$ cat config.mk
export PLATFORM = ihp-sg13g2
export DESIGN_NAME = rank_encoder
export DESIGN_NICKNAME = d
export VERILOG_FILES = /design/src/rtl/rank_encoder_pkg.sv /design/src/rtl/rank_encoder.sv
export SDC_FILE = /design/constraint.sdc
export NUM_CORES = 1
export LEC_CHECK = 0
export BUFFER_PORTS_ARGS = -buffer_cell sg13g2_buf_2
export CORE_AREA = 30 30 153 120
export CTS_CLUSTER_SIZE = 4
export DETAILED_ROUTE_END_ITERATION = 12
export DIE_AREA = 0 0 183 150
export SYNTH_ARGS = -nofsm -noshare
export SYNTH_HDL_FRONTEND = slang
export SYNTH_SLANG_ARGS = --single-unit
$ cat constraint.sdc
create_clock -name CLK -period 3.9 [get_ports CLK]
set_clock_uncertainty 0.05 [all_clocks]
set_input_delay 0.585 -clock CLK [delete_from_list [all_inputs] [get_ports CLK]]
set_output_delay 0.585 -clock CLK [all_outputs]
set_load 0.05 [all_outputs]
$ cat src/rtl/rank_encoder_pkg.sv
// Shared types for the rank-order pixel encoder.
package rank_encoder_pkg;

  typedef enum logic [2:0] {
    IDLE,
    SCAN,
    EMIT,
    NEXT_LEVEL,
    FINISH
  } state_t;

endpackage

$ cat src/rtl/rank_encoder.sv
// Rank-order encoder: emits pixel indexes level by level, brightest or darkest first,
// with equal-intensity pixels in increasing index order.
module rank_encoder
  import rank_encoder_pkg::*;
#(
  parameter int IMAGE_SIZE      = 5,
  parameter int PIXEL_MAX_VALUE = 10,
  parameter int PIXEL_BITS      = (PIXEL_MAX_VALUE > 1) ? $clog2(PIXEL_MAX_VALUE) : 1,
  parameter int IDX_BITS        = (IMAGE_SIZE > 1) ? $clog2(IMAGE_SIZE) : 1,
  parameter int CNT_BITS        = $clog2(IMAGE_SIZE + 1)
) (
  input  logic                  CLK,
  input  logic                  RST,
  input  logic [PIXEL_BITS-1:0] image [0:IMAGE_SIZE-1],
  input  logic                  start,
  input  logic                  ascending,
  input  logic [PIXEL_BITS-1:0] threshold,
  input  logic                  abort,
  input  logic                  idx_ready,
  output logic                  idx_valid,
  output logic [IDX_BITS-1:0]   idx_data,
  output logic                  busy,
  output logic                  done,
  output logic [CNT_BITS-1:0]   spike_count
);

  localparam logic [PIXEL_BITS-1:0] MAX_LVL  = PIXEL_BITS'(PIXEL_MAX_VALUE - 1);
  localparam logic [PIXEL_BITS:0]   LVL_LIM  = (PIXEL_BITS + 1)'(PIXEL_MAX_VALUE);
  localparam logic [IDX_BITS-1:0]   LAST_PID = IDX_BITS'(IMAGE_SIZE - 1);
  localparam logic [CNT_BITS-1:0]   FULL_CNT = CNT_BITS'(IMAGE_SIZE);

  state_t                state_reg, state_next;
  logic [PIXEL_BITS-1:0] level_reg, level_next;
  logic [IDX_BITS-1:0]   pid_reg, pid_next;
  logic                  asc_reg, asc_next;
  logic [PIXEL_BITS-1:0] thr_reg, thr_next;
  logic [CNT_BITS-1:0]   cnt_reg, cnt_next;
  logic [PIXEL_BITS-1:0] image_reg [0:IMAGE_SIZE-1];
  logic                  load_en;
  logic [IMAGE_SIZE-1:0] match_vec;
  logic [CNT_BITS-1:0]   cnt_inc;
  logic                  final_level;

  // Per-pixel comparison against the level currently being scanned.
  generate
    for (genvar gi = 0; gi < IMAGE_SIZE; gi++) begin : g_match
      assign match_vec[gi] = (image_reg[gi] == level_reg);
    end
  endgenerate

  assign cnt_inc     = cnt_reg + 1'b1;
  assign final_level = asc_reg ? (level_reg == MAX_LVL) : (level_reg == thr_reg);

  always_ff @(posedge CLK) begin
    if (RST) begin
      state_reg <= IDLE;
      level_reg <= '0;
      pid_reg   <= '0;
      asc_reg   <= 1'b0;
      thr_reg   <= '0;
      cnt_reg   <= '0;
      for (int i = 0; i < IMAGE_SIZE; i++) image_reg[i] <= '0;
    end else begin
      state_reg <= state_next;
      level_reg <= level_next;
      pid_reg   <= pid_next;
      asc_reg   <= asc_next;
      thr_reg   <= thr_next;
      cnt_reg   <= cnt_next;
      if (load_en) begin
        for (int i = 0; i < IMAGE_SIZE; i++) image_reg[i] <= image[i];
      end
    end
  end

  always_comb begin
    state_next = state_reg;
    level_next = level_reg;
    pid_next   = pid_reg;
    asc_next   = asc_reg;
    thr_next   = thr_reg;
    cnt_next   = cnt_reg;
    load_en    = 1'b0;

    // Abort outranks everything, including a transfer in the same cycle.
    if (abort && state_reg != IDLE) begin
      state_next = IDLE;
    end else begin
      case (state_reg)
        IDLE: begin
          if (start) begin
            load_en    = 1'b1;
            asc_next   = ascending;
            thr_next   = threshold;
            pid_next   = '0;
            cnt_next   = '0;
            level_next = ascending ? threshold : MAX_LVL;
            state_next = ({1'b0, threshold} >= LVL_LIM) ? FINISH : SCAN;
          end
        end
        SCAN: begin
          if (match_vec[pid_reg]) begin
            state_next = EMIT;
          end else if (pid_reg == LAST_PID) begin
            state_next = NEXT_LEVEL;
          end else begin
            pid_next = pid_reg + 1'b1;
          end
        end
        EMIT: begin
          if (idx_ready) begin
            cnt_next = cnt_inc;
            if (cnt_inc == FULL_CNT) begin
              state_next = FINISH;
            end else if (pid_reg == LAST_PID) begin
              state_next = NEXT_LEVEL;
            end else begin
              pid_next   = pid_reg + 1'b1;
              state_next = SCAN;
            end
          end
        end
        NEXT_LEVEL: begin
          if (final_level) begin
            state_next = FINISH;
          end else begin
            level_next = asc_reg ? level_reg + 1'b1 : level_reg - 1'b1;
            pid_next   = '0;
            state_next = SCAN;
          end
        end
        FINISH:  state_next = IDLE;
        default: state_next = IDLE;
      endcase
    end
  end

  assign idx_valid   = (state_reg == EMIT);
  assign idx_data    = (state_reg == EMIT) ? pid_reg : '0;
  assign busy        = (state_reg == SCAN) || (state_reg == EMIT) || (state_reg == NEXT_LEVEL);
  assign done        = (state_reg == FINISH);
  assign spike_count = cnt_reg;

endmodule

* After elaboration in Yosys (flattened, before gate mapping)
Memory sizes are Yosys's and may differ from the RTL's.
Index checks and enable logic that the tools add are counted.
** Cells by class
- Equal/unequal tests :: 19
- Bitwise logic cells :: 6
- Multiplexer cells :: 40
- Reductions and logical operators :: 14
- Add/sub/neg operators :: 4
- Order comparisons :: 2
** Operator list (count)
- two-way mux 3 bit :: 15
- two-way mux 4 bit :: 9
- equality test 4 bit :: 6
- one-hot mux 3 bit (4 select lines) :: 2
- two-way mux 1 bit :: 10
- != test 2 bit, second input constant :: 5
- equality test 3 bit, second input constant :: 3
- one-hot mux 4 bit (2 select lines) :: 1
- AND reduction 4 bit :: 2
- AND reduction 7 bit :: 1
- adder 3 x 1 -> 3 bit, second input constant :: 2
- equality test 3 x 2 -> 1 bit, second input constant :: 2
- one-hot mux 3 bit (2 select lines) :: 1
- AND reduction 3 bit :: 2
- OR 1 bit :: 5
- adder 4 x 1 -> 4 bit, second input constant :: 1
- equality test 4 bit, second input constant :: 1
- greater-or-equal comparator 4 bit, second input constant :: 1
- less-than comparator 3 x 4 -> 1 bit, second input constant :: 1
- nonzero test 2 bit :: 2
- nonzero test 4 bit :: 1
- subtractor 4 x 1 -> 4 bit, second input constant :: 1
- binary-select mux 1 bit (select 3 bit) :: 1
- equality test 3 x 1 -> 1 bit, second input constant :: 1
- other kinds (8) :: 9
** Word-level totals
- Memories :: 1
- Input port bits :: 30
- Word-level logic and storage cells :: 92
- Output and inout bits :: 9
- Flip-flop bits (word level) :: 18
- Bits in writable memories :: 20
** Memory list
- image_reg :: words 5, bits a word 4, read ports 5, clocked after Yosys merged registers in 0, write ports 5, RTL line rank_encoder.sv:38 : logic [PIXEL_BITS-1:0] image_reg [0:IMAGE_SIZE-1];

* Depth between registers and ports, before layout
Gate-level depths: netlist (run 1).
- Word-level depth :: 7
- Mapped depth :: 7
- Gate-level depth less buffers :: 6

* Worst setup path before layout (run 1)
No wires, ideal clock.
- Path type :: reg2out
- From :: reg state_reg[2]
- To :: out idx_data[1]
- Data arrival time :: 987 ps
- Stages on the path, launching flop included :: 6
- Required time :: 3265 ps
- Path slack :: 2278 ps
- Path through :: dfrbpq_1 buf_8 nor2b_1 nand2_1 inv_1 and2_1
** Between the ends
- Cells in the longest elaborated chain, start to end :: 2
** RTL lines
- start: declaration :: RTL line rank_encoder.sv:32 : state_t state_reg, state_next;
- start signal: assignment :: RTL line rank_encoder.sv:64 : state_reg <= state_next;
- equality test 3 x 2 -> 1 bit
- named net idx_valid :: RTL line rank_encoder.sv:20 : output logic idx_valid,
- two-way mux 3 bit :: RTL line rank_encoder.sv:139 : assign idx_data = (state_reg == EMIT) ? pid_reg : '0;
- end: declaration :: RTL line rank_encoder.sv:21 : output logic [IDX_BITS-1:0] idx_data,
The timed path passes the listed nets, and every way through them passes these cells.

* Worst setup path in the final report (run 1)
- From :: reg state_reg[1]
- To :: out idx_data[1]
** Between the ends
- Cells in the longest elaborated chain, start to end :: 2
** RTL lines (RTL line)
- equality test 3 x 2 -> 1 bit :: rank_encoder.sv:139
- two-way mux 3 bit :: rank_encoder.sv:139
No other way between the ends.

==> flow_summary.json, run 1 <==
{
  "r2r-end": "image_reg[0][11]",
  "die_y_um": 150,
  "slowest_stage": "dfrbpq_1",
  "cp_max_fo": 6,
  "first_pass_iters": 4,
  "holdCritPathClass": "reg2reg",
  "cpPeakStageDelay_ns": 0.26,
  "dp_slack_ns": 2.14,
  "timing.max_cap.violations": 0,
  "crit_type": "reg2out",
  "synth_seq_cells": 38,
  "layout_commonest_cell": "nand2_1",
  "worstPathCellList": "buf_1 > nor2b_1 > nand2_1 > inv_1 > and2_1 > buf_2",
  "p_sw_frac": 0.259,
  "r2r_cells": 8,
  "final_antenna_net_count": 0,
  "antenna_found_initial": 0,
  "rsz0062_at_grt": "no",
  "ir_worst_vdd_uv": 2130,
  "synth_top_area_frac": 0.428,
  "gp_congestion": 0.494,
  "switching_power_w": 0.000270,
  "grt_pass1_vias": 2276,
  "outcome": "complete, no violations",
  "slew_violations": 0,
  "start_util": 0.409,
  "grt_first_pass_wirelength_um": 13700,
  "power_density_nw_per_um2": 206,
  "endpoint_kind": "output pin",
  "insertedDiodeCount": 0,
  "drc": 0,
  "cts.path.max_buffers": 2,
  "num_vias": 2162,
  "cts_num_sinks": 38,
  "hp-start": "thr_reg[3]",
  "coreArea_um2": 10600,
  "worst_ep_arrival_time_ns": 1.36,
  "root_buffer": "buf_4",
  "hold_buffers": 0,
  "avgViaCountPerCell": 5.54,
  "critPathTopFamily": "simple AND/OR/NAND/NOR gates",
  "drt_iter0_drc": 110,
  "tns_ns": 0,
  "p_int_w": 0.000772,
  "max_freq_mhz": 500,
  "cts_tree": "built",
  "required_ns": 3.26,
  "grt_overflow_total": 0,
  "final_cell_mix": "67 x nand2_1, 38 x a21oi_1, 38 x dfrbpq_1, 38 x tiehi, 38 x buf_2",
  "reg2reg_slack_ns": 2.27,
  "hold_end": "thr_reg[3]",
  "port_buffers": 38,
  "nWellTaps": 0,
  "syn_to_final_growth_pct": 16.3,
  "die-width_um": 183,
  "leakage_nw": 362,
  "fin_crit_ns": 2.00,
  "setup_violations": 0,
  "nFillCells": 664,
  "synth_xor_xnor_area_share": 0.0801,
  "path_clk_slew_ns": 0.04,
  "worstMarginPinSlew_ns": 0.365,
  "max_slew_margin": 0.854,
  "drive_gt1_frac": 0.126,
  "muxShareOfSynthArea": 0.00834,
  "largest_register_ffs": 20,
  "start_kind": "register",
  "synth_comb_area_leader": "simple AND/OR/NAND/NOR gates",
  "finalNetCount": 420,
  "cts_htree_levels": 3,
  "ys_warn_count": 1,
  "p_seq_frac": 0.581,
  "netlist_top_cells_area": "dfrbpq_1 43%, nand2_1 11%, a21oi_1 7.9%",
  "grt_start_max_net_pins": 9,
  "dieArea_um2": 27500,
  "seq_area_frac_synth": 0.428,
  "pwr-share-clk": 0.173,
  "crit_buf_inv": 3,
  "hold_depth": 2,
  "ys_types": 31,
  "dpl.hpwl_um": 6890,
  "clk_latency_ns": 0.23,
  "synth_area_leader_cell": "dfrbpq_1",
  "worst_slack_ns": 1.90,
  "ioPinCount": 39,
  "syn-cell-area_um2": 4350,
  "synth-compound-area-share": 0.149,
  "wire_per_inst_um": 22.2,
  "finalCritPeriodShare": 0.513,
  "cts_setup_buffers": 0,
  "post_cts_resized": 0,
  "cts_made_buffers": 9,
  "avgSynthCellArea_um2": 14.5,
  "synthCells": 301,
  "routed_wl_um": 8660,
  "fp-row-count": 23,
  "hold_violations": 0,
  "power.share.combinational": 0.246,
  "drv_fanout": 0,
  "r2r-start": "state_reg[2]",
  "gr-usage-all-layers": 0.0444,
  "yosys.area_share.simple": 0.277
}
## through the flow
stage                     instances  hold WS, ns  instance area (µm²)  utilization  power (W)
after floorplan                 338        0.228                 4620            -   0.000808
after global placement          379        0.244                 4920        0.462   0.000863
final                           390        0.260                 5060        0.475    0.00104
after global routing            390        0.276                 5060        0.475    0.00110
after detailed placement        379        0.249                 4920        0.462   0.000867
after CTS                       390        0.261                 5060        0.475    0.00105
## final cells by class
class / instances / area, µm² / share of cell area
clock buffer: 9 / 131 / 0.0258
tie: 38 / 276 / 0.0545
multi-input combinational: 236 / 2240 / 0.443
clock inverter: 2 / 10.9 / 0.00215
inverter: 9 / 49.0 / 0.00968
timing repair buffer: 58 / 490 / 0.0968
sequential: 38 / 1860 / 0.368
## power groups by stage
stage	combinational, W	sequential (W)	clock [W]
final	0.000256	0.000606	0.000180
after global routing	0.000283	0.000609	0.000204
after CTS	0.000256	0.000606	0.000187
after detailed placement	0.000255	0.000612	0
after global placement	0.000252	0.000612	0
after floorplan	0.000204	0.000603	0
## cells in the mapped netlist (all sizes together)
library cell	instances
tiehi	1
nand3b	3
xor2	19
inv	9
o21ai	13
a221oi	4
nor4	3
mux2	2
and4	3
nand2	67
buf	17
dfrbpq	38
a21o	5
nand2b	12
and3	3
nand3	9
a21oi	38
xnor2	5
or2	3
and2	6
a22oi	6
nor3	7
nand4	1
or3	2
nor2b	2
nor2	23
## layer usage
| metal | wire [µm] | global-route usage | vias up |
|---|---|---|---|
| Metal2 | 4470 | 0.103 | 953 |
| Metal3 | 4100 | 0.0770 | 31 |
| Metal4 | 96 | 0 | 0 |
| Metal1 | - | - | 1178 |
| Metal5 | 0 | 0 | - |
## worst reg2reg max path, stage delays in order, from the launching register on
cell and delay (ns):
dfrbpq_1 0.19, buf_1 0.14, nor3_2 0.18, and2_1 0.22, buf_1 0.19, buf_1 0.19, buf_1 0.19, nand2_1 0.09
a21oi_1 0.07
## worst max path at each step
stage	startpoint	to	slack, ns	cells after the start
floorplan	state_reg[2]	idx_data[1]	2.28	5
global placement	start	image_reg[0][15]	2.16	7
detailed placement	state_reg[1]	idx_data[1]	2.14	6
CTS	state_reg[1]	idx_data[1]	1.86	6
global route	state_reg[1]	idx_data[1]	1.78	6
finish	state_reg[1]	idx_data[1]	1.90	6
## logic make-up (layout without fill, tap and decap cells)
group                     Yosys count  count (layout)
other                               1              38
xor gates and xnor gates           24              24
AOI/OAI and AO/OA                  66              66
muxes                               2               2
and+or+nand+nor                   144             144
buffers and inverters              26              78
DFF                                38              38
Power figures use the tool's default switching activity.
==> run 2: changes to the inputs <==
- clock period: 3.9 -> 1.7 ns (I/O delays scaled with it)
==> flow_summary.json, run 2 (synthesized netlist as in run 1, its figures left out) <==
{
  "hold_buffers": 0,
  "grt_start_max_net_pins": 9,
  "r2r-start": "level_reg[1]",
  "dieArea_um2": 27500,
  "routed_wl_um": 8830,
  "ir_worst_vdd_uv": 8160,
  "clk_latency_ns": 0.23,
  "avgViaCountPerCell": 5.49,
  "cts_num_sinks": 38,
  "drv_fanout": 0,
  "dpl.hpwl_um": 7210,
  "dp_slack_ns": 0.188,
  "pwr-share-clk": 0.171,
  "worst_slack_ns": 0.140,
  "root_buffer": "buf_4",
  "r2r-end": "pid_reg[0]",
  "r2r_cells": 7,
  "fin_cells": 391,
  "drc": 0,
  "critPathCapture": "idx_data[1]",
  "outcome": "complete, no violations",
  "nFillCells": 664,
  "cts_setup_buffers": 0,
  "hold_violations": 0,
  "drive_gt1_frac": 0.128,
  "dpl.cell_count": 380,
  "rsz0062_at_grt": "no",
  "required_ns": 1.39,
  "power.share.combinational": 0.246,
  "p_sw_frac": 0.259,
  "fin_crit_ns": 1.56,
  "final_antenna_net_count": 0,
  "coreArea_um2": 10600,
  "cts_tree": "built",
  "num_vias": 2146,
  "largest_register_ffs": 20,
  "holdCritPathClass": "in2reg",
  "worst_ep_arrival_time_ns": 1.25,
  "first_pass_iters": 4,
  "switching_power_w": 0.000620,
  "p_seq_frac": 0.583,
  "timing.max_cap.violations": 0,
  "max_slew_margin": 0.862,
  "syn_to_final_growth_pct": 16.5,
  "path_clk_slew_ns": 0.05,
  "multi_input_area_um2": 2240,
  "finalNetCount": 421,
  "layout_commonest_cell": "nand2_1",
  "gr-usage-all-layers": 0.0454,
  "drt_iter0_drc": 84,
  "fp-row-count": 23,
  "start_util": 0.409,
  "register_area_um2": 1860,
  "cp_max_fo": 8,
  "wire_per_inst_um": 22.6,
  "finalPower_w": 0.00239,
  "crit_type": "reg2out",
  "die-width_um": 183,
  "cts.path.max_buffers": 2,
  "gp_congestion": 0.492,
  "grt_overflow_total": 0,
  "ioPinCount": 39,
  "p_int_w": 0.00177,
  "start_kind": "register",
  "post_cts_resized": 0,
  "port_buffers": 38,
  "die_y_um": 150,
  "nWellTaps": 0,
  "max_freq_mhz": 641,
  "endpoint_kind": "output pin",
  "slew_violations": 0,
  "cts_htree_levels": 3,
  "crit_start": "state_reg[1]",
  "antenna_found_initial": 0,
  "reg2reg_slack_ns": 0.19,
  "worstMarginPinSlew_ns": 0.345,
  "leakage_nw": 362,
  "cts_made_buffers": 9,
  "tns_ns": 0,
  "grt_first_pass_wirelength_um": 14300,
  "insertedDiodeCount": 0,
  "setup_violations": 0,
  "finalCritPeriodShare": 0.918,
  "final_cell_mix": "67 x nand2_1, 39 x buf_2, 38 x a21oi_1, 38 x dfrbpq_1, 38 x tiehi",
  "grt_pass1_vias": 2402,
  "power_density_nw_per_um2": 472
}
## run 2: cell type report
type	instances	area share
Clock buffer	9	0.0258
Inverter	9	0.00967
Timing Repair Buffer	59	0.0985
Tie cell	38	0.0544
Multi-Input combinational cell	236	0.442
Clock inverter	2	0.00215
Sequential cell	38	0.367
## run 2: metal layers
metal	global-route usage	up-vias	wire length, µm	share of wire
Metal1	-	1182	-	-
Metal2	0.105	943	4610	0.52
Metal3	0.0792	21	4120	0.47
Metal4	0	0	95	0.011
Metal5	0	-	0	0
## run 2: per-stage QoR
step | util | hold WS (ns) | area (µm²)
detailed placement | 0.463 | 0.251 | 4930
global route | 0.476 | 0.131 | 5070
floorplan | - | 0.228 | 4620
finish | 0.476 | 0.138 | 5070
CTS | 0.476 | 0.133 | 5070
global placement | 0.463 | 0.245 | 4930
## run 2: power groups by stage
stage | Sequential (W) | Combinational (W) | Clock, W
3_5_place_dp | 0.00141 | 0.000585 | 0
6_report | 0.00140 | 0.000588 | 0.000409
5_1_grt | 0.00141 | 0.000656 | 0.000444
3_3_place_gp | 0.00141 | 0.000575 | 0
2_1_floorplan | 0.00138 | 0.000469 | 0
4_1_cts | 0.00140 | 0.000589 | 0.000417
## run 2: worst min path at each step
stage	from	to	slack [ns]	cells past startpoint
after floorplan	thr_reg[3]	thr_reg[3]	0.23	2
after global placement	image_reg[0][16]	image_reg[0][16]	0.24	2
after detailed placement	image_reg[0][16]	image_reg[0][16]	0.25	2
after CTS	image[3]	image_reg[0][19]	0.13	3
after global routing	image[13]	image_reg[0][5]	0.13	3
final	RST	image_reg[0][19]	0.14	2
## run 2: worst max-delay path: stages (launching register included)
cell and delay [ns]:
dfrbpq_1 0.27, nor2b_1 0.24, nand2_1 0.20, inv_1 0.07, and2_1 0.09, buf_2 0.14
==> run 3: changes to the inputs <==
- CORE_AREA: 30 30 153 120 -> 30 30 149 117
- DIE_AREA: 0 0 183 150 -> 0 0 179 147
- PLACE_DENSITY: default -> 0.67
==> flow_summary.json, run 3 (synthesized netlist as in run 1, its figures left out) <==
{
  "die_y_um": 147,
  "root_buffer": "buf_4",
  "first_pass_iters": 4,
  "place_area_um2": 4950,
  "grt_overflow_total": 0,
  "final_cell_mix": "66 x nand2_1, 43 x buf_2, 38 x a21oi_1, 38 x dfrbpq_1, 38 x tiehi",
  "drv_fanout": 0,
  "ioPinCount": 39,
  "leakage_nw": 311,
  "gp_congestion": 0.487,
  "final_antenna_net_count": 0,
  "num_vias": 2171,
  "coreArea_um2": 9860,
  "gr-usage-all-layers": 0.0475,
  "drive_gt1_frac": 0.142,
  "die-width_um": 179,
  "nFillCells": 612,
  "fin_cells": 393,
  "clk_latency_ns": 0.23,
  "cpPeakStageDelay_ns": 0.27,
  "antenna_found_initial": 0,
  "worstPathCellList": "buf_1 > nor2b_2 > nand2_2 > inv_1 > and2_1 > buf_2",
  "worst_ep_arrival_time_ns": 1.24,
  "cts_num_sinks": 38,
  "start_util": 0.441,
  "rsz0062_at_grt": "no",
  "cts_htree_levels": 3,
  "slew_violations": 0,
  "layout_commonest_cell": "nand2_1",
  "drc": 0,
  "nWellTaps": 0,
  "outcome": "complete, no violations",
  "fin_crit_ns": 1.54,
  "slowest_stage": "dfrbpq_1",
  "cts_tree": "built",
  "final_util": 0.517,
  "fp-row-count": 22,
  "finalNetCount": 423,
  "max_slew_margin": 0.853,
  "path_clk_slew_ns": 0.05,
  "tns_ns": 0,
  "finalCritPeriodShare": 0.907,
  "dpl.hpwl_um": 7250,
  "grt_pass1_vias": 2311,
  "cp_max_fo": 8,
  "timing.max_cap.violations": 0,
  "setup_violations": 0,
  "port_buffers": 38,
  "syn_to_final_growth_pct": 17.1,
  "holdCritPathClass": "in2reg",
  "avgViaCountPerCell": 5.52,
  "power_density_nw_per_um2": 472,
  "endpoint_kind": "output pin",
  "required_ns": 1.39,
  "cts_made_buffers": 9,
  "dieArea_um2": 26300,
  "hold_violations": 0,
  "max_freq_mhz": 648,
  "routed_wl_um": 9050,
  "crit_type": "reg2out",
  "worstMarginPinSlew_ns": 0.369,
  "largest_register_ffs": 20,
  "drt_iter0_drc": 87,
  "crit_buf_inv": 3,
  "wire_per_inst_um": 23.0,
  "grt_start_max_net_pins": 9,
  "insertedDiodeCount": 0,
  "cts.path.max_buffers": 2,
  "critPathTopFamily": "simple AND/OR/NAND/NOR gates",
  "fin_area_um2": 5100,
  "ir_worst_vdd_uv": 6490,
  "start_kind": "register",
  "grt_first_pass_wirelength_um": 14100,
  "dpl.cell_count": 382
}
-- run 3: cell types whose count changed in the layout (fill, tap and decap cells not counted), sizes merged --
cell,previous run,this run
buf,68,70
-- run 3: cell type report --
cell class              instances  area (µm²)  share of cell area
clock buffers                   9         131              0.0256
inverters                       9        49.0             0.00961
multi-input cells             236        2250               0.441
flip-flops and latches         38        1860               0.365
clock inverters                 2        10.9             0.00214
repair buffers                 61         521               0.102
tie cells                      38         276              0.0541
-- run 3: where the power goes --
group	total (W)	switching, W	internal [W]
combinational	0.000596	0.000351	0.000245
clock	0.000413	0.000215	0.000198
sequential	0.00140	0.0000618	0.00134
total	0.00241	0.000628	0.00178
-- run 3: through the flow --
step / setup WS [ns] / hold WS [ns] / power, W
after floorplan: 0.408 / 0.228 / 0.00185
after global placement: 0.271 / 0.247 / 0.00199
after detailed placement: 0.253 / 0.248 / 0.00200
after CTS: 0.0259 / 0.125 / 0.00242
after global routing: 0.0370 / 0.115 / 0.00252
final: 0.157 / 0.139 / 0.00241
-- run 3: worst paths after layout --
check | start | end | slack [ns] | cells after the start
min reg2reg | image_reg[0][15] | image_reg[0][15] | 0.26 | 2
max reg2reg | asc_reg | pid_reg[0] | 0.20 | 7
max | state_reg[1] | idx_data[1] | 0.16 | 6
min | image[18] | image_reg[0][2] | 0.14 | 3
-- run 3: routing by layer --
| metal | vias up | wire length, µm | part of all wire | track usage |
|---|---|---|---|---|
| Metal2 | 962 | 4620 | 0.51 | 0.106 |
| Metal4 | 4 | 104 | 0.011 | 0 |
| Metal5 | - | 28 | 0.0031 | 0 |
| Metal3 | 19 | 4310 | 0.48 | 0.0852 |
| Metal1 | 1186 | - | - | - |
-- run 3: worst min-delay path, delay by kind of cell --
| family | cells | cell delay (ns) |
|---|---|---|
| compound gates | 1 | 0.05 |
| simple gates | 1 | 0.03 |
| buf+inv | 1 | 0.06 |
-- run 3: what timing repair did --
item,in CTS,in global routing
hold buffers,0,0
setup buffers,0,0
setup endpoints to repair,0,4
gates resized for setup,0,2
